### src/rtl/if_id_decode_pkg.sv
// mips_defs: opcode/funct constants, extender modes and exception codes shared by the ID stage
package mips_defs;
   localparam logic [5:0] OP_SPECIAL = 6'h00, OP_REGIMM = 6'h01, OP_J    = 6'h02, OP_JAL   = 6'h03;
   localparam logic [5:0] OP_BEQ     = 6'h04, OP_BNE    = 6'h05, OP_BLEZ = 6'h06, OP_BGTZ  = 6'h07;
   localparam logic [5:0] OP_ADDI    = 6'h08, OP_ADDIU  = 6'h09, OP_SLTI = 6'h0A, OP_SLTIU = 6'h0B;
   localparam logic [5:0] OP_ANDI    = 6'h0C, OP_ORI    = 6'h0D, OP_XORI = 6'h0E, OP_LUI   = 6'h0F;
   localparam logic [5:0] OP_COP0    = 6'h10;
   localparam logic [5:0] OP_LB = 6'h20, OP_LH = 6'h21, OP_LW = 6'h23, OP_LBU = 6'h24, OP_LHU = 6'h25;
   localparam logic [5:0] OP_SB = 6'h28, OP_SH = 6'h29, OP_SW = 6'h2B;
   localparam logic [5:0] FN_SLL  = 6'h00, FN_SRL   = 6'h02, FN_SRA   = 6'h03, FN_SLLV  = 6'h04;
   localparam logic [5:0] FN_SRLV = 6'h06, FN_SRAV  = 6'h07, FN_JR    = 6'h08, FN_JALR  = 6'h09;
   localparam logic [5:0] FN_MFHI = 6'h10, FN_MTHI  = 6'h11, FN_MFLO  = 6'h12, FN_MTLO  = 6'h13;
   localparam logic [5:0] FN_MULT = 6'h18, FN_MULTU = 6'h19, FN_DIV   = 6'h1A, FN_DIVU  = 6'h1B;
   localparam logic [5:0] FN_ADD  = 6'h20, FN_ADDU  = 6'h21, FN_SUB   = 6'h22, FN_SUBU  = 6'h23;
   localparam logic [5:0] FN_AND  = 6'h24, FN_OR    = 6'h25, FN_XOR   = 6'h26, FN_NOR   = 6'h27;
   localparam logic [5:0] FN_SLT  = 6'h2A, FN_SLTU  = 6'h2B;
   localparam logic [4:0] RT_BLTZ = 5'h00, RT_BGEZ = 5'h01;
   localparam logic [4:0] RS_MFC0 = 5'h00, RS_MTC0 = 5'h04;
   localparam logic [4:0] EXC_NONE = 5'd0, EXC_ADEL = 5'd4, EXC_RI = 5'd10;
   localparam logic [31:0] ERET_WORD = 32'h4200_0018;

   typedef enum logic [1:0] {EXT_ZERO = 2'b00, EXT_SIGN = 2'b01, EXT_SHAMT = 2'b10} ext_op_e;

   function automatic logic funct_ok(input logic [5:0] f);
      case (f)
         FN_SLL, FN_SRL, FN_SRA, FN_SLLV, FN_SRLV, FN_SRAV, FN_JR, FN_JALR,
         FN_MFHI, FN_MTHI, FN_MFLO, FN_MTLO, FN_MULT, FN_MULTU, FN_DIV, FN_DIVU,
         FN_ADD, FN_ADDU, FN_SUB, FN_SUBU, FN_AND, FN_OR, FN_XOR, FN_NOR,
         FN_SLT, FN_SLTU: funct_ok = 1'b1;
         default:         funct_ok = 1'b0;
      endcase
   endfunction
endpackage

### src/rtl/if_id_decode_if.sv
// if_id_decode_if: fetch-side inputs and ID-stage outputs of the IF/ID register
interface if_id_decode_if;
   logic [31:0] Instr_F, PC4_F, Instr_D, PC4_D;
   logic [4:0]  ExcCode_F, ExcCode_D, Rs_D, Rt_D, Rd_D;
   logic        BD_F, Stall, Flush, BD_D, Eret_D, Valid_D;
   logic [15:0] Imm16_D;
   logic [25:0] Imm26_D;
   logic [1:0]  ExtOp_D;

   modport master (
      output Instr_F, PC4_F, ExcCode_F, BD_F, Stall, Flush,
      input  Instr_D, PC4_D, Imm16_D, Imm26_D, ExtOp_D, Rs_D, Rt_D, Rd_D, ExcCode_D, BD_D, Eret_D, Valid_D
   );
   modport slave (
      input  Instr_F, PC4_F, ExcCode_F, BD_F, Stall, Flush,
      output Instr_D, PC4_D, Imm16_D, Imm26_D, ExtOp_D, Rs_D, Rt_D, Rd_D, ExcCode_D, BD_D, Eret_D, Valid_D
   );
endinterface

### src/rtl/if_id_decode_predecode.sv
// instr_predecode: combinational extender-mode, reserved-instruction and eret detection
module instr_predecode
   import mips_defs::*;
(
   input  logic [31:0] i_instr,
   output ext_op_e     o_ext_op,
   output logic        o_ri,
   output logic        o_eret
);
   logic [5:0] w_op, w_funct;
   logic [4:0] w_rs, w_rt;
   assign w_op    = i_instr[31:26];
   assign w_rs    = i_instr[25:21];
   assign w_rt    = i_instr[20:16];
   assign w_funct = i_instr[5:0];
   assign o_eret  = i_instr == ERET_WORD;

   always_comb begin
      o_ext_op = EXT_ZERO;
      o_ri     = 1'b0;
      case (w_op)
         OP_SPECIAL: begin
            o_ext_op = (w_funct == FN_SLL || w_funct == FN_SRL || w_funct == FN_SRA) ? EXT_SHAMT : EXT_ZERO;
            o_ri     = !funct_ok(w_funct);
         end
         OP_REGIMM: begin
            o_ext_op = EXT_SIGN;
            o_ri     = w_rt != RT_BLTZ && w_rt != RT_BGEZ;
         end
         OP_BEQ, OP_BNE, OP_BLEZ, OP_BGTZ, OP_ADDI, OP_ADDIU, OP_SLTI, OP_SLTIU,
         OP_LB, OP_LH, OP_LW, OP_LBU, OP_LHU, OP_SB, OP_SH, OP_SW: o_ext_op = EXT_SIGN;
         OP_J, OP_JAL, OP_ANDI, OP_ORI, OP_XORI, OP_LUI: o_ri = 1'b0;
         // only mfc0, mtc0 and the exact eret word are legal in COP0 space
         OP_COP0: o_ri = !(o_eret || w_rs == RS_MFC0 || w_rs == RS_MTC0);
         default: o_ri = 1'b1;
      endcase
   end
endmodule

### src/rtl/if_id_decode.sv
// if_id_decode: IF/ID pipeline register with early immediate decode, exception merge, stall and flush
module if_id_decode
   import mips_defs::*;
#(
   parameter logic [31:0] RESET_PC4 = 32'h0000_3004
) (
   input logic          clk,
   input logic          rst,
   if_id_decode_if.slave bus
);
   ext_op_e     w_ext_op;
   logic        w_ri, w_eret;
   logic [31:0] r_instr, r_pc4;
   logic [1:0]  r_ext_op;
   logic [4:0]  r_exc;
   logic        r_bd, r_eret, r_valid;

   instr_predecode u_predecode (
      .i_instr  (bus.Instr_F),
      .o_ext_op (w_ext_op),
      .o_ri     (w_ri),
      .o_eret   (w_eret)
   );

   // a bubble is sll $0,$0,0, so its ExtOp is the shamt mode; PC4 is kept for EPC use
   always_ff @(posedge clk or posedge rst) begin
      if (rst) begin
         r_instr  <= '0;
         r_pc4    <= RESET_PC4;
         r_ext_op <= EXT_SHAMT;
         r_exc    <= EXC_NONE;
         r_bd     <= 1'b0;
         r_eret   <= 1'b0;
         r_valid  <= 1'b0;
      end else if (bus.Flush) begin
         r_instr  <= '0;
         r_ext_op <= EXT_SHAMT;
         r_exc    <= EXC_NONE;
         r_bd     <= 1'b0;
         r_eret   <= 1'b0;
         r_valid  <= 1'b0;
      end else if (!bus.Stall) begin
         r_instr  <= bus.Instr_F;
         r_pc4    <= bus.PC4_F;
         r_ext_op <= w_ext_op;
         r_exc    <= (bus.ExcCode_F != EXC_NONE) ? bus.ExcCode_F : (w_ri ? EXC_RI : EXC_NONE);
         r_bd     <= bus.BD_F;
         r_eret   <= w_eret;
         r_valid  <= 1'b1;
      end
   end

   assign bus.Instr_D   = r_instr;
   assign bus.PC4_D     = r_pc4;
   assign bus.Imm16_D   = r_instr[15:0];
   assign bus.Imm26_D   = r_instr[25:0];
   assign bus.Rs_D      = r_instr[25:21];
   assign bus.Rt_D      = r_instr[20:16];
   assign bus.Rd_D      = r_instr[15:11];
   assign bus.ExtOp_D   = r_ext_op;
   assign bus.ExcCode_D = r_exc;
   assign bus.BD_D      = r_bd;
   assign bus.Eret_D    = r_eret;
   assign bus.Valid_D   = r_valid;
endmodule
### src/flat_wrapper.sv
// flat-port wrapper written by rule: the top's interface ports become plain ports
module if_id_decode_flat import mips_defs::*;
#(
   parameter logic [31:0] RESET_PC4 = 32'h0000_3004
)
  (clk, rst, bus_Instr_F, bus_PC4_F, bus_ExcCode_F, bus_BD_F, bus_Stall, bus_Flush, bus_Instr_D, bus_PC4_D, bus_Imm16_D, bus_Imm26_D, bus_ExtOp_D, bus_Rs_D, bus_Rt_D, bus_Rd_D, bus_ExcCode_D, bus_BD_D, bus_Eret_D, bus_Valid_D);
  if_id_decode_if bus_i ();
  input logic clk;
  input logic rst;
  input wire logic [$bits(bus_i.Instr_F)-1:0] bus_Instr_F;
  input wire logic [$bits(bus_i.PC4_F)-1:0] bus_PC4_F;
  input wire logic [$bits(bus_i.ExcCode_F)-1:0] bus_ExcCode_F;
  input wire logic [$bits(bus_i.BD_F)-1:0] bus_BD_F;
  input wire logic [$bits(bus_i.Stall)-1:0] bus_Stall;
  input wire logic [$bits(bus_i.Flush)-1:0] bus_Flush;
  output wire logic [$bits(bus_i.Instr_D)-1:0] bus_Instr_D;
  output wire logic [$bits(bus_i.PC4_D)-1:0] bus_PC4_D;
  output wire logic [$bits(bus_i.Imm16_D)-1:0] bus_Imm16_D;
  output wire logic [$bits(bus_i.Imm26_D)-1:0] bus_Imm26_D;
  output wire logic [$bits(bus_i.ExtOp_D)-1:0] bus_ExtOp_D;
  output wire logic [$bits(bus_i.Rs_D)-1:0] bus_Rs_D;
  output wire logic [$bits(bus_i.Rt_D)-1:0] bus_Rt_D;
  output wire logic [$bits(bus_i.Rd_D)-1:0] bus_Rd_D;
  output wire logic [$bits(bus_i.ExcCode_D)-1:0] bus_ExcCode_D;
  output wire logic [$bits(bus_i.BD_D)-1:0] bus_BD_D;
  output wire logic [$bits(bus_i.Eret_D)-1:0] bus_Eret_D;
  output wire logic [$bits(bus_i.Valid_D)-1:0] bus_Valid_D;
  assign bus_i.Instr_F = bus_Instr_F;
  assign bus_i.PC4_F = bus_PC4_F;
  assign bus_i.ExcCode_F = bus_ExcCode_F;
  assign bus_i.BD_F = bus_BD_F;
  assign bus_i.Stall = bus_Stall;
  assign bus_i.Flush = bus_Flush;
  assign bus_Instr_D = bus_i.Instr_D;
  assign bus_PC4_D = bus_i.PC4_D;
  assign bus_Imm16_D = bus_i.Imm16_D;
  assign bus_Imm26_D = bus_i.Imm26_D;
  assign bus_ExtOp_D = bus_i.ExtOp_D;
  assign bus_Rs_D = bus_i.Rs_D;
  assign bus_Rt_D = bus_i.Rt_D;
  assign bus_Rd_D = bus_i.Rd_D;
  assign bus_ExcCode_D = bus_i.ExcCode_D;
  assign bus_BD_D = bus_i.BD_D;
  assign bus_Eret_D = bus_i.Eret_D;
  assign bus_Valid_D = bus_i.Valid_D;
  if_id_decode #(.RESET_PC4(RESET_PC4)) u_core (.clk(clk), .rst(rst), .bus(bus_i));
endmodule
### config.mk
export PLATFORM = ihp-sg13g2
export DESIGN_NAME = if_id_decode_flat
export DESIGN_NICKNAME = d
export VERILOG_FILES = /design/src/rtl/if_id_decode_pkg.sv /design/src/rtl/if_id_decode_if.sv /design/src/rtl/if_id_decode_predecode.sv /design/src/rtl/if_id_decode.sv /design/src/flat_wrapper.sv
export SDC_FILE = /design/constraint.sdc
export NUM_CORES = 1
export LEC_CHECK = 0
export BUFFER_PORTS_ARGS = -buffer_cell sg13g2_buf_1
export CORE_ASPECT_RATIO = 0.7
export CORE_MARGIN = 20
export CORE_UTILIZATION = 35
export DETAILED_ROUTE_END_ITERATION = 6
export PLACE_DENSITY = 0.73
export SLEW_MARGIN = 10
export SYNTH_ARGS = -nofsm -noshare
export SYNTH_HDL_FRONTEND = slang
export SYNTH_HIERARCHICAL = 1
export SYNTH_SLANG_ARGS = --single-unit
### constraint.sdc
create_clock -name clk -period 2 [get_ports clk]
set_input_delay 0.2 -clock clk [delete_from_list [all_inputs] [get_ports clk]]
set_output_delay 0.2 -clock clk [all_outputs]
set_load 0.05 [all_outputs]
Word level (Yosys, flattened, before mapping) --
Memories as Yosys holds them, arrays and structs flattened. Cells that the tools add are included.
Storage, ports and cells: register bits 74, output and inout port bits 131, bits of input ports 74, memory bits (read-only) 64, memory bits (writable) 0, latch bits 0, memories kept 1
Operators by class: equality and inequality tests 30, multiplexer cells 18, $mul 0, bitwise operators 2, divide/modulo/power cells 0, magnitude comparators 0, $add $sub $neg 0, shifts and indexed selects 0, reductions and logical operators 15
Memory list:
- (no name shown) | words 64, width 1, read ports 1, clocked after memory_dff 0, wr ports 0, line if_id_decode_pkg.sv:25 | case (f)
Operators by type and width (count):
- 32-bit two-way mux | 2
- 6-bit by 4-bit equality test with 1-bit output, second input constant | 8
- 6-bit equality test, second input constant | 8
- 32-bit by 31-bit equality test with 1-bit output, second input constant | 1
- 6-bit by 2-bit equality test with 1-bit output, second input constant | 4
- 6-bit by 3-bit equality test with 1-bit output, second input constant | 4
- 22-bit OR reduction | 1
- 17-bit OR reduction | 1
- 5-bit two-way mux | 3
- 6-bit zero test | 2
- 5-bit nonzero test | 2
- 1-bit two-way mux | 7
- 6-bit by 1-bit equality test with 1-bit output, second input constant | 1
- 6-bit by 5-bit equality test with 1-bit output, second input constant | 1
- 2-bit two-way mux | 3
- 5-bit by 3-bit equality test with 1-bit output, second input constant | 1
- 5-bit zero test | 1
- 5-bit by 1-bit != test with 1-bit output, second input constant | 1
- 1-bit logical OR | 4
- 4-bit two-way mux | 1
- 1-bit one-hot mux with 4 select lines | 1
- 2-bit one-hot mux with 2 select lines | 1
- 1-bit zero test | 2
- 2-bit by 1-bit != test with 1-bit output, second input constant | 1
- other kinds (3) | 4

Logic depth before layout (Yosys ltp) --
Gate-level depths: netlist of the first run.
depth in word-level cells 9, gate-level depth with buffers 7, gate-level depth less buffers 7

Cells and area by module --
The synthesis of the first run kept the hierarchy.
By module, submodules not included:
- if_id_decode | times used 1, area each 6029.3 µm², sequential area each 3625.2 µm², cells an instance 318
- instr_predecode | times used 1, area each 444.5 µm², sequential area each 0.0 µm², cells an instance 44

Worst setup path after synthesis of the first run --
OpenSTA, ideal clock, no wires.
kind input-to-reg, start input bus_Instr_F[18], end register u_core.r_exc[1] (netlist: u_core/bus.ExcCode_D[1]), library setup time 121 ps, setup slack 1002 ps, arrival 877 ps, stages on the path 7, path through nor4_2 > and4_1 > nand4_1 > a22oi_1 > o21ai_1 > nand4_1 > o21ai_1
On the way: word-level cells in the longest chain between the ends 9, elaborated cells on any way between the ends 12, those cells by class eq/ne (2); mux (5); reduce/logical (5)
RTL lines:
- start: declaration | line flat_wrapper.sv:10 | input wire logic [$bits(bus_i.Instr_F)-1:0] bus_Instr_F;
- 32-bit by 31-bit equality test with 1-bit output | line if_id_decode_predecode.sv:16 | assign o_eret = i_instr == ERET_WORD;
- 1-bit logical OR (2 in series) | line if_id_decode_predecode.sv:34 | OP_COP0: o_ri = !(o_eret || w_rs == RS_MFC0 || w_rs == RS_MTC0);
- 1-bit zero test | line if_id_decode_predecode.sv:34
- 1-bit one-hot mux with 4 select lines * | line if_id_decode_predecode.sv:21 | case (w_op)
- net u_core.w_ri | line if_id_decode.sv:12 | logic w_ri, w_eret;
- 4-bit two-way mux * | line if_id_decode.sv:46 | r_exc <= (bus.ExcCode_F != EXC_NONE) ? bus.ExcCode_F : (w_ri ? EXC_RI : EXC_NONE);
- 5-bit two-way mux * | line if_id_decode.sv:46
- 5-bit two-way mux * | line if_id_decode.sv:42 | end else if (!bus.Stall) begin
- 5-bit two-way mux * | line if_id_decode.sv:35 | end else if (bus.Flush) begin
- end signal: assignment | line if_id_decode.sv:46
- end: declaration | line if_id_decode.sv:15 | logic [4:0] r_exc;
Mark *: on every way through the listed nets, which the timed path passes. The rest lies on a longest branch. The select of a mux whose other input is x is not followed. A chain may end at the register's enable or synchronous reset.

Worst setup path in the final report of the first run --
start input bus_Instr_F[24], end register u_core.r_exc[1] (netlist: u_core/bus.ExcCode_D[1])
On the way: word-level cells in the longest chain between the ends 9, elaborated cells on any way between the ends 11, those cells by class eq/ne (2); mux (5); reduce/logical (4)
RTL lines (line):
- 32-bit by 31-bit equality test with 1-bit output / 5-bit zero test (equally long branches) | if_id_decode_predecode.sv:16, if_id_decode_predecode.sv:34
- 1-bit logical OR | if_id_decode_predecode.sv:34
- 1-bit logical OR * | if_id_decode_predecode.sv:34
- 1-bit zero test * | if_id_decode_predecode.sv:34
- 1-bit one-hot mux with 4 select lines * | if_id_decode_predecode.sv:21
- net u_core.w_ri | if_id_decode.sv:12
- 4-bit two-way mux * | if_id_decode.sv:46
- 5-bit two-way mux * | if_id_decode.sv:46
- 5-bit two-way mux * | if_id_decode.sv:42
- 5-bit two-way mux * | if_id_decode.sv:35
Marks and branches as above.

==> flow_summary.ini, run 1 <==
[logic_synthesis]
synth_area_mm2 = 0.006474
mappedNetlistNets = 436
yosys_warnings = 5
muxShareOfSynthArea_pct = 8.128
yosys.area_share.simple_pct = 15.84
ys_seq_elements = 74
ys_top_cells_by_area = dfrbpq_1 56%, mux2_1 8.1%, buf_1 7.0%, a21oi_1 6.7%, nand2b_1 5.9%
syn_avg_cell_area_um2 = 17.88
main_combinational_cell_family_by_area_after_synthesis = simple AND/OR/NAND/NOR gates
post_synth_xor_area_fraction_pct = 0
synth.yosys.seq_area_share_pct = 56.00
synth_compound_gate_area_share_pct = 8.211
synth_area_leader_cell = dfrbpq_1
synth.lib_cells_used.distinct = 25
syn_inst = 362
synthDominantCellAreaShare_pct = 56.00

[floorplan]
start_util_pct = 36.40
well_tap_count = 0
dieArea_mm2 = 0.03115
die-height_um = 153.8
design.portCount = 205
placement_rows = 29
core_region_mm2 = 0.01778
die_wd_um = 202.6

[placed_design]
place_congestion = 0.6324
dp_cells = 531
io_buffers = 204
detailed_place_hpwl_mm = 14.04

[setup_path]
end_kind = flop
slowest_stage = nor3_1
cp_max_fo = 2
crit_buf_inv = 1
worst_ep_arrival_time_ns = 1.23
worst-endpoint-required_ns = 2.17
timing_worst_setup_path_type = in2reg
crit_chain = buf_1, nor3_1, and4_1, nand4_1, a22oi_1, o21ai_1, nand4_1, o21ai_1
critPathMaxStageDelay_ns = 0.25
critPathTopFamily = simple AND/OR/NAND/NOR gates
kind_of_launch_point_of_the_worst_setup_path = input port

[sta]
measured_slew_at_the_worst_slew_check_pin_ns = 0.2706
timing.max_slew.rel_slack_pct = 89.21
period_share_pct = 53.03
hold_viol = 0
drv_fanout = 1
layout_min_cycle_time_ns = 1.061
unrepaired_setup_endpoints_after_global_routing = false
final_max_slew_viol_count = 0
fin_setup_tns_ns = 0
max_clock_freq_ghz = 0.9428
setup_violations = 0
clock-skew-final_ns = 0

[pwr]
vdd.ir_drop.worst_uv = 7946
power.density_cell_area_mw_per_mm2 = 548.7
p_total_uw = 4566
p_leak_uw = 0.6399

[clock_tree]
hold_buffers = 0
cts.sink_count = 74
cts-buffers-inserted = 17
post-cts-setup-buffer-count = 0
cts_htree_levels = 4
clk_latency_ns = 0.29
cts.repair.resized = 0
cts_tree = done
maximum_clock_path_buffer_count = 2
clk_pin_slew_worst_paths_ns = 0.03
clockRootBuffer = buf_8

[outcome]
outcome = finished, violations left
failed_checks = fanout limit

[job]
max_cap_violations = 0

[global_route]
global_route_wire_length_before_repair_mm = 25.12
globalRoutemetal4Util_pct = 0
globalRoute.busiestLayer = Metal2
antenna_violations_before_repair = 0
first_global_vias = 3281
grt.total_usage_pct = 7.336
maximum_number_of_pins_on_one_net_before_global_route_repair = 17
grt-ovfl-total = 0
grt.metal3_usage_pct = 12.09
gr_util_metal2_pct = 17.92

[drt]
wire_per_inst_um = 30.10
drt-pass1-iter-count = 4
totalWireLength_mm = 16.68
first_iter_violations = 119
detail-route-antenna-nets = 0
routed-via-count = 3024
post-route-drc-count = 0
vias_per_cell = 5.458

[finish]
areaGrowthSynthToFinish_pct = 28.56
finalNetCount = 624
antenna_cells_inserted = 0
final_cells = 554
final_layout_size_suffix_gt1_share_pct = 3.791

[worst_hold_path]
tightest_hold_check_type = in2reg
-- stage by stage --
step | hold WS [ns] | setup WS (ns) | utilization, % | area (um^2)
2_1_floorplan | 0.2721 | 0.3043 | - | 6474
3_3_place_gp | 0.2856 | 0.7311 | 42.40 | 7541
3_5_place_dp | 0.2917 | 0.6146 | 42.40 | 7541
4_1_cts | 0.03127 | 0.9085 | 46.80 | 8323
5_1_grt | 0.03250 | 0.7918 | 46.80 | 8323
6_report | 0.04569 | 0.9393 | 46.80 | 8323
-- worst paths after layout --
kind / start / endpoint / slack (ns) / cells after the start
setup / recovery: bus_Instr_F[24] / u_core/bus.ExcCode_D[1] / 0.94 / 8
hold / removal: bus_PC4_F[13] / u_core/bus.PC4_D[13] / 0.05 / 2
setup reg to reg: u_core/bus.Instr_D[4] / u_core/bus.Instr_D[4] / 1.47 / 2
hold reg to reg: u_core/bus.Valid_D / u_core/bus.Valid_D / 0.30 / 2
max in group asynchronous: rst / u_core/bus.ExcCode_D[1] / 1.21 / 4
min in group asynchronous: rst / u_core/bus.Instr_D[28] / 0.31 / 2
-- logic make-up (layout without fill, tap and decap cells) --
family	after synthesis	after routing
muxes	29	29
DFF	74	74
buffers and inverters	86	278
and+or+nand+nor	116	116
AOI/OAI and AO/OA	57	57
-- sequential cells by signal, summed over array words and instances, names as in the netlist --
name,flops
u_core/bus.Instr_D,32
u_core/bus.PC4_D,32
u_core/bus.ExcCode_D,5
u_core/bus.ExtOp_D,2
u_core/bus.BD_D,1
u_core/bus.Eret_D,1
u_core/bus.Valid_D,1
-- worst register-to-register path: cells and delay by family (launching register included) --
kind               cells  stage delay (ns)
DFF                    1             0.23
and+or+nand+nor        1             0.08
AOI/OAI and AO/OA      1             0.09
-- final cells by class --
type	instances	area, um^2
inverter	11	59.88
sequential	74	3625
timing repair buffer	244	1773
multi-input combinational	202	2083
clock buffer	17	749.3
clock inverter	6	32.66
fill	1063	9462
-- per-layer routing --
layer	up-vias	wire length, um
Metal5	-	0
Metal2	1408	8704
Metal3	28	7882
Metal1	1588	-
Metal4	0	90
-- Yosys cell counts (all sizes together) --
cell type  count
or4            1
a22oi          1
nand2         41
nor4           8
buf           75
inv           11
nand2b        42
and4           2
or2            1
a21oi         48
o21ai          5
mux2          29
a21o           2
nand4          2
nor2b          5
dfrbpq        74
nor3           4
nand3b         1
a221oi         1
nor2           9
-- power breakdown --
group	switching [uW]	total [uW]	internal [uW]
sequential	48.3	2200	2150
combinational	490	663	173
clock	501	1710	1200
total	1040	4570	3530
-- cell usage in the layout, fill, tap and decap left out, types with 4 or more instances in the layout --
cell,synthesis,routed
nor4_1,6,6
inv_1,11,17
buf_16,3,16
buf_1,62,243
mux2_1,29,29
o21ai_1,5,5
a21oi_1,48,48
nor2b_1,5,5
nand2b_1,42,42
nor2_1,8,8
dfrbpq_1,74,74
nor3_1,4,4
nand2_1,41,41
Power figures use the tool's default switching activity.
==> inputs of run 2 (changes only) <==
Clock period 2 ns to 1 ns, I/O delays scaled along.
==> run 2 against run 1 <==
  * Combinational power grew 120%
  * Via count grew 6.4%
  * Wire length grew 5.3%
  * Clock skew is the same
  * Sequential share of layout area shrank 5.1 points
  * Design area grew 13%
  * Utilization grew 6.3 points
  * The run ends with fanout limit, setup timing unresolved
  * Cell count grew 13%
  * Register-to-register slack lost 0.97 ns
  * Critical path depth grew 1
  * Hold slack lost 0.031 ns
  * Setup slack lost 0.96 ns
==> flow_summary.ini, run 2 (synthesized netlist as in run 1, its figures left out) <==
[outcome]
outcome = finished, violations left
failed_checks = fanout limit, setup timing

[drt]
routed-via-count = 3217
wl_metal3_mm = 7.871
wire_per_inst_um = 28.02
totalWireLength_mm = 17.57
drt-metal2-wl_mm = 9.570
metal4_layer_wire_length_in_the_routed_design_um = 124
detail-route-antenna-nets = 0
post-route-drc-count = 0
first_iter_violations = 146
vias_per_cell = 5.131
highest_layer = Metal4
drt-pass1-iter-count = 4

[global_route]
global_route_wire_length_before_repair_mm = 25.59
maximum_number_of_pins_on_one_net_before_global_route_repair = 17
antenna_violations_before_repair = 0
first_global_vias = 3451
grt-ovfl-total = 0
grt.total_usage_pct = 7.476

[sta]
period_share_pct = 101.6
timing.max_slew.rel_slack_pct = 89.11
final_max_slew_viol_count = 0
layout_min_cycle_time_ns = 1.016
hold_viol = 0
unrepaired_setup_endpoints_after_global_routing = true
fin_setup_tns_ns = -0.01613
clock-skew-final_ns = 0
drv_fanout = 1
max_clock_freq_ghz = 0.9841
measured_slew_at_the_worst_slew_check_pin_ns = 0.2729
setup_violations = 1
setup_ws_ns = -0.01613

[pwr]
vdd.ir_drop.worst_uv = 8675
power.density_cell_area_mw_per_mm2 = 983.1
p_total_uw = 9279
p_leak_uw = 0.5959

[clock_tree]
cts_htree_levels = 4
cts_tree = done
maximum_clock_path_buffer_count = 2
clk_latency_ns = 0.29
cts-buffers-inserted = 17
cts.sink_count = 74
clk_pin_slew_worst_paths_ns = 0.03
clockRootBuffer = buf_8

[job]
max_cap_violations = 0

[finish]
mostFrequentLayoutCell = buf_1
areaGrowthSynthToFinish_pct = 45.80
utilization_pct = 53.07
final_layout_size_suffix_gt1_share_pct = 7.018
multi_input_comb_area_mm2 = 0.002107
finalNetCount = 697
most-common-layout-cells = 258 x buf_1, 74 x dfrbpq_1, 47 x a21oi_1, 42 x nand2b_1, 41 x nand2_1
nFillCells = 985
seq_area_mm2 = 0.003625
antenna_cells_inserted = 0

[setup_path]
end_kind = flop
crit_buf_inv = 2
cp_max_fo = 2
critPathTopFamily = simple AND/OR/NAND/NOR gates
critPathMaxStageDelay_ns = 0.19
critPathLaunch = bus_Instr_F[18]
crit_chain = buf_16, nor4_2, and4_1, nand4_1, a22oi_1, o21ai_1, nand4_1, buf_1, o21ai_1
timing.rr.start = u_core/bus.Instr_D[4]
worst-endpoint-required_ns = 1.18
kind_of_launch_point_of_the_worst_setup_path = input port
worst_ep_arrival_time_ns = 1.19
slowest_stage = and4_1
timing_worst_setup_path_type = in2reg

[worst_hold_path]
timing.hold.worst.start = bus_PC4_F[6]
tightest_hold_check_type = in2reg

[placed_design]
detailed_place_hpwl_mm = 14.20
place_congestion = 0.6338
io_buffers = 204

[floorplan]
design.portCount = 205
dieArea_mm2 = 0.03115
die_wd_um = 202.6
well_tap_count = 0
core_region_mm2 = 0.01778
die-height_um = 153.8
start_util_pct = 36.40
placement_rows = 29
==> run 2: cell types whose count changed in the layout (fill, tap and decap cells not counted), moves of 8 or more <==
cell / delta
buf_1: +15
buf_2: +8
buf_8: +9
dlygate4sd3_1: +39
==> run 2: area by class of cell <==
type                            count  area share (%)
Clock buffer                       17           7.939
Clock inverter                      6          0.3460
Inverter                           11          0.6536
Multi-Input combinational cell    202           22.32
Sequential cell                    74           38.41
Timing Repair Buffer              317           30.33
==> run 2: layer usage <==
layer	up-vias	global-route usage [%]
Metal1	1730	-
Metal4	0	0
Metal2	1457	18.69
Metal3	30	11.99
Metal5	-	0
==> run 2: worst paths after layout <==
kind	slack (ns)	endpoint	cells after the start
setup / recovery	-0.02	u_core/bus.ExcCode_D[1]	9
setup reg to reg	0.50	u_core/bus.Instr_D[4]	2
min in group asynchronous	0.09	u_core/bus.Instr_D[24]	2
hold reg to reg	0.30	u_core/bus.PC4_D[13]	2
hold / removal	0.02	u_core/bus.PC4_D[6]	2
max in group asynchronous	0.45	u_core/bus.PC4_D[9]	5
==> run 2: power breakdown <==
part / internal, uW / switching (uW) / total [uW]
Sequential: 4300 / 98.1 / 4400
Clock: 2410 / 983 / 3390
Combinational: 484 / 1010 / 1490
==> run 2: what timing repair did <==
action                                 in CTS  in global routing
setup endpoints to repair                   0                  3
resized for setup                           0                 15
endpoints found under the hold margin      33                  6
setup buffers                               0                  3
hold buffers                               33                  6
==> run 2: metrics by stage <==
step	setup WS [ns]	hold slack (ns)	std cells	area [um^2]
floorplan	0.04925	0.1721	362	6476
global placement	-0.09544	0.2347	561	7875
CTS	0.05914	0.0003573	618	9203
detailed placement	-0.1859	0.2454	562	7882
global route	-0.04510	0.004001	627	9439
finish	-0.01613	0.01507	627	9439
==> run 2: worst reg2reg max path: cells and delay by family, from the launching register on <==
family          cells  stage delay, ns
flops               1            0.22
compound gates      1            0.08
simple gates        1            0.07
==> inputs of run 3 (changes only) <==
Settings changed: CORE_UTILIZATION 35 to 45, PLACE_DENSITY 0.73 to 0.77.
==> run 3 against run 2 <==
  * The flow finishes with violations (fanout limit)
  * Non-clock buffer count fell by 17
  * Via count rose by 0.25%
  * Utilization rose by 14 points
  * Flip-flop and latch count did not move
  * First-iteration DRC count fell by 8.9%
  * Sequential power barely moved
  * Design area fell by 3.7%
  * Setup slack improved by 0.14 ns
  * Power fell by 0.14%
  * Hold slack got worse by 0.0074 ns
  * Register-to-register slack barely moved
  * Global-route usage rose by 1.3 points
  * Critical path type unchanged
  * Largest cell class unchanged
  * Highest routed layer is now Metal5
==> flow_summary.ini, run 3 (synthesized netlist as in run 1, its figures left out) <==
[setup_path]
crit_buf_inv = 2
worst-endpoint-required_ns = 1.16
cell_repeated_most_along_the_worst_path = o21ai_1
ff_to_ff_setup_slack_ns = 0.51
critPathMaxStageDelay_ns = 0.19
end_kind = flop
timing_worst_setup_path_type = in2reg
kind_of_launch_point_of_the_worst_setup_path = input port
worstRegToRegCells = 2
crit_chain = buf_1, nor4_1, buf_2, nand3b_1, a21oi_1, a22oi_1, o21ai_1, nand4_1, o21ai_1
cp_max_fo = 2
slowest_stage = nor4_1
critPathTopFamily = simple AND/OR/NAND/NOR gates
r2r_end = u_core/bus.Instr_D[26]
critPathLaunch = bus_Instr_F[28]
cp-endpoint = u_core/bus.ExcCode_D[1]
worst-path-stages = 9
worst_ep_arrival_time_ns = 1.03
timing.rr.start = u_core/bus.Instr_D[26]

[job]
max_cap_violations = 0

[outcome]
failed_checks = fanout limit
outcome = finished, violations left

[global_route]
maximum_number_of_pins_on_one_net_before_global_route_repair = 17
global_route_wire_length_before_repair_mm = 24.97
first_global_vias = 3405
grt.total_usage_pct = 8.788
grt-ovfl-total = 0
antenna_violations_before_repair = 0

[floorplan]
die-height_um = 140.4
core_region_mm2 = 0.01352
well_tap_count = 0
dieArea_mm2 = 0.02573
placement_rows = 25
start_util_pct = 47.89
design.portCount = 205
die_wd_um = 183.4

[sta]
timing.max_slew.rel_slack_pct = 89.58
fin_setup_tns_ns = 0
setup_ws_ns = 0.1264
hold_viol = 0
setup_violations = 0
period_share_pct = 87.36
drv_fanout = 1
final_max_slew_viol_count = 0
measured_slew_at_the_worst_slew_check_pin_ns = 0.2612
clock-skew-final_ns = 0
max_clock_freq_ghz = 1.145
layout_min_cycle_time_ns = 0.8736
unrepaired_setup_endpoints_after_global_routing = false

[finish]
areaGrowthSynthToFinish_pct = 40.41
finalNetCount = 680
utilization_pct = 67.25
nFillCells = 668
final_layout_size_suffix_gt1_share_pct = 5.738
antenna_cells_inserted = 0
most-common-layout-cells = 254 x buf_1, 74 x dfrbpq_1, 48 x a21oi_1, 42 x nand2b_1, 41 x nand2_1
mostFrequentLayoutCell = buf_1
final_cells = 610

[clock_tree]
clockRootBuffer = buf_8
post-cts-setup-buffer-count = 0
maximum_clock_path_buffer_count = 2
cts_htree_levels = 4
cts-buffers-inserted = 17
clk_pin_slew_worst_paths_ns = 0.03
cts_tree = done
cts.sink_count = 74
clk_latency_ns = 0.29

[drt]
routed-via-count = 3225
drt-pass1-iter-count = 4
detail-route-antenna-nets = 0
vias_per_cell = 5.287
post-route-drc-count = 0
totalWireLength_mm = 17.07
wire_per_inst_um = 27.98
first_iter_violations = 133

[pwr]
p_leak_uw = 0.3432
vdd.ir_drop.worst_uv = 43020
power.density_cell_area_mw_per_mm2 = 1019
p_total_uw = 9266

[placed_design]
dp_cells = 554
preCtsSetupSlack_ns = -0.2586
place_congestion = 0.5959
detailed_place_hpwl_mm = 13.82
io_buffers = 204

[worst_hold_path]
tightest_hold_check_type = in2reg
[run 3: cell count changes in the layout (fill, tap and decap cells not counted), sizes merged]
cell,delta
dlygate4sd3,-6
buf,-11
[run 3: worst min path at each step]
stage	from	end	slack [ns]	cells past startpoint
final	bus_Instr_F[23]	u_core/bus.Instr_D[23]	0.008	3
after CTS	bus_PC4_F[15]	u_core/bus.PC4_D[15]	0.0003	2
after detailed placement	bus_PC4_F[2]	u_core/bus.PC4_D[2]	0.23	2
after global placement	bus_PC4_F[12]	u_core/bus.PC4_D[12]	0.23	2
after floorplan	bus_PC4_F[12]	u_core/bus.PC4_D[12]	0.17	1
after global routing	bus_PC4_F[10]	u_core/bus.PC4_D[10]	0.001	2
[run 3: layout make-up]
type / count / area, um^2 / share of cell area [%]
Sequential cell: 74 / 3625 / 39.88
Timing Repair Buffer: 300 / 2531 / 27.84
Multi-Input combinational cell: 202 / 2090 / 22.99
Clock buffer: 17 / 749.3 / 8.244
Inverter: 11 / 61.69 / 0.6786
Clock inverter: 6 / 32.66 / 0.3593
[run 3: report_power, final]
part | switching (uW) | internal (uW)
Clock | 1020 | 2410
Sequential | 99.6 | 4300
Combinational | 998 | 438
[run 3: per-stage QoR]
step	hold WS [ns]	area (um^2)
2_1_floorplan	0.1721	6476
3_3_place_gp	0.2315	7762
3_5_place_dp	0.2343	7762
4_1_cts	0.0002970	8920
5_1_grt	0.001407	9090
6_report	0.007689	9090
[run 3: timing repair]
item                       in CTS  in global routing
setup endpoints to repair       0                  2
hold buffers                   23                 10
hold endpoints to repair       23                 10
gates resized for setup         0                  1
[run 3: worst min-delay path, stage by stage]
cell and delay [ns]:
buf_1 0.06, nand2b_1 0.04, a21oi_1 0.06
[run 3: per-layer routing]
metal | up-vias | routed length (um) | global-route usage, %
Metal2 | 1472 | 9216 | 21.83
Metal4 | 5 | 151 | 0
Metal1 | 1700 | - | -
Metal3 | 48 | 7689 | 14.23
Metal5 | - | 9 | 0
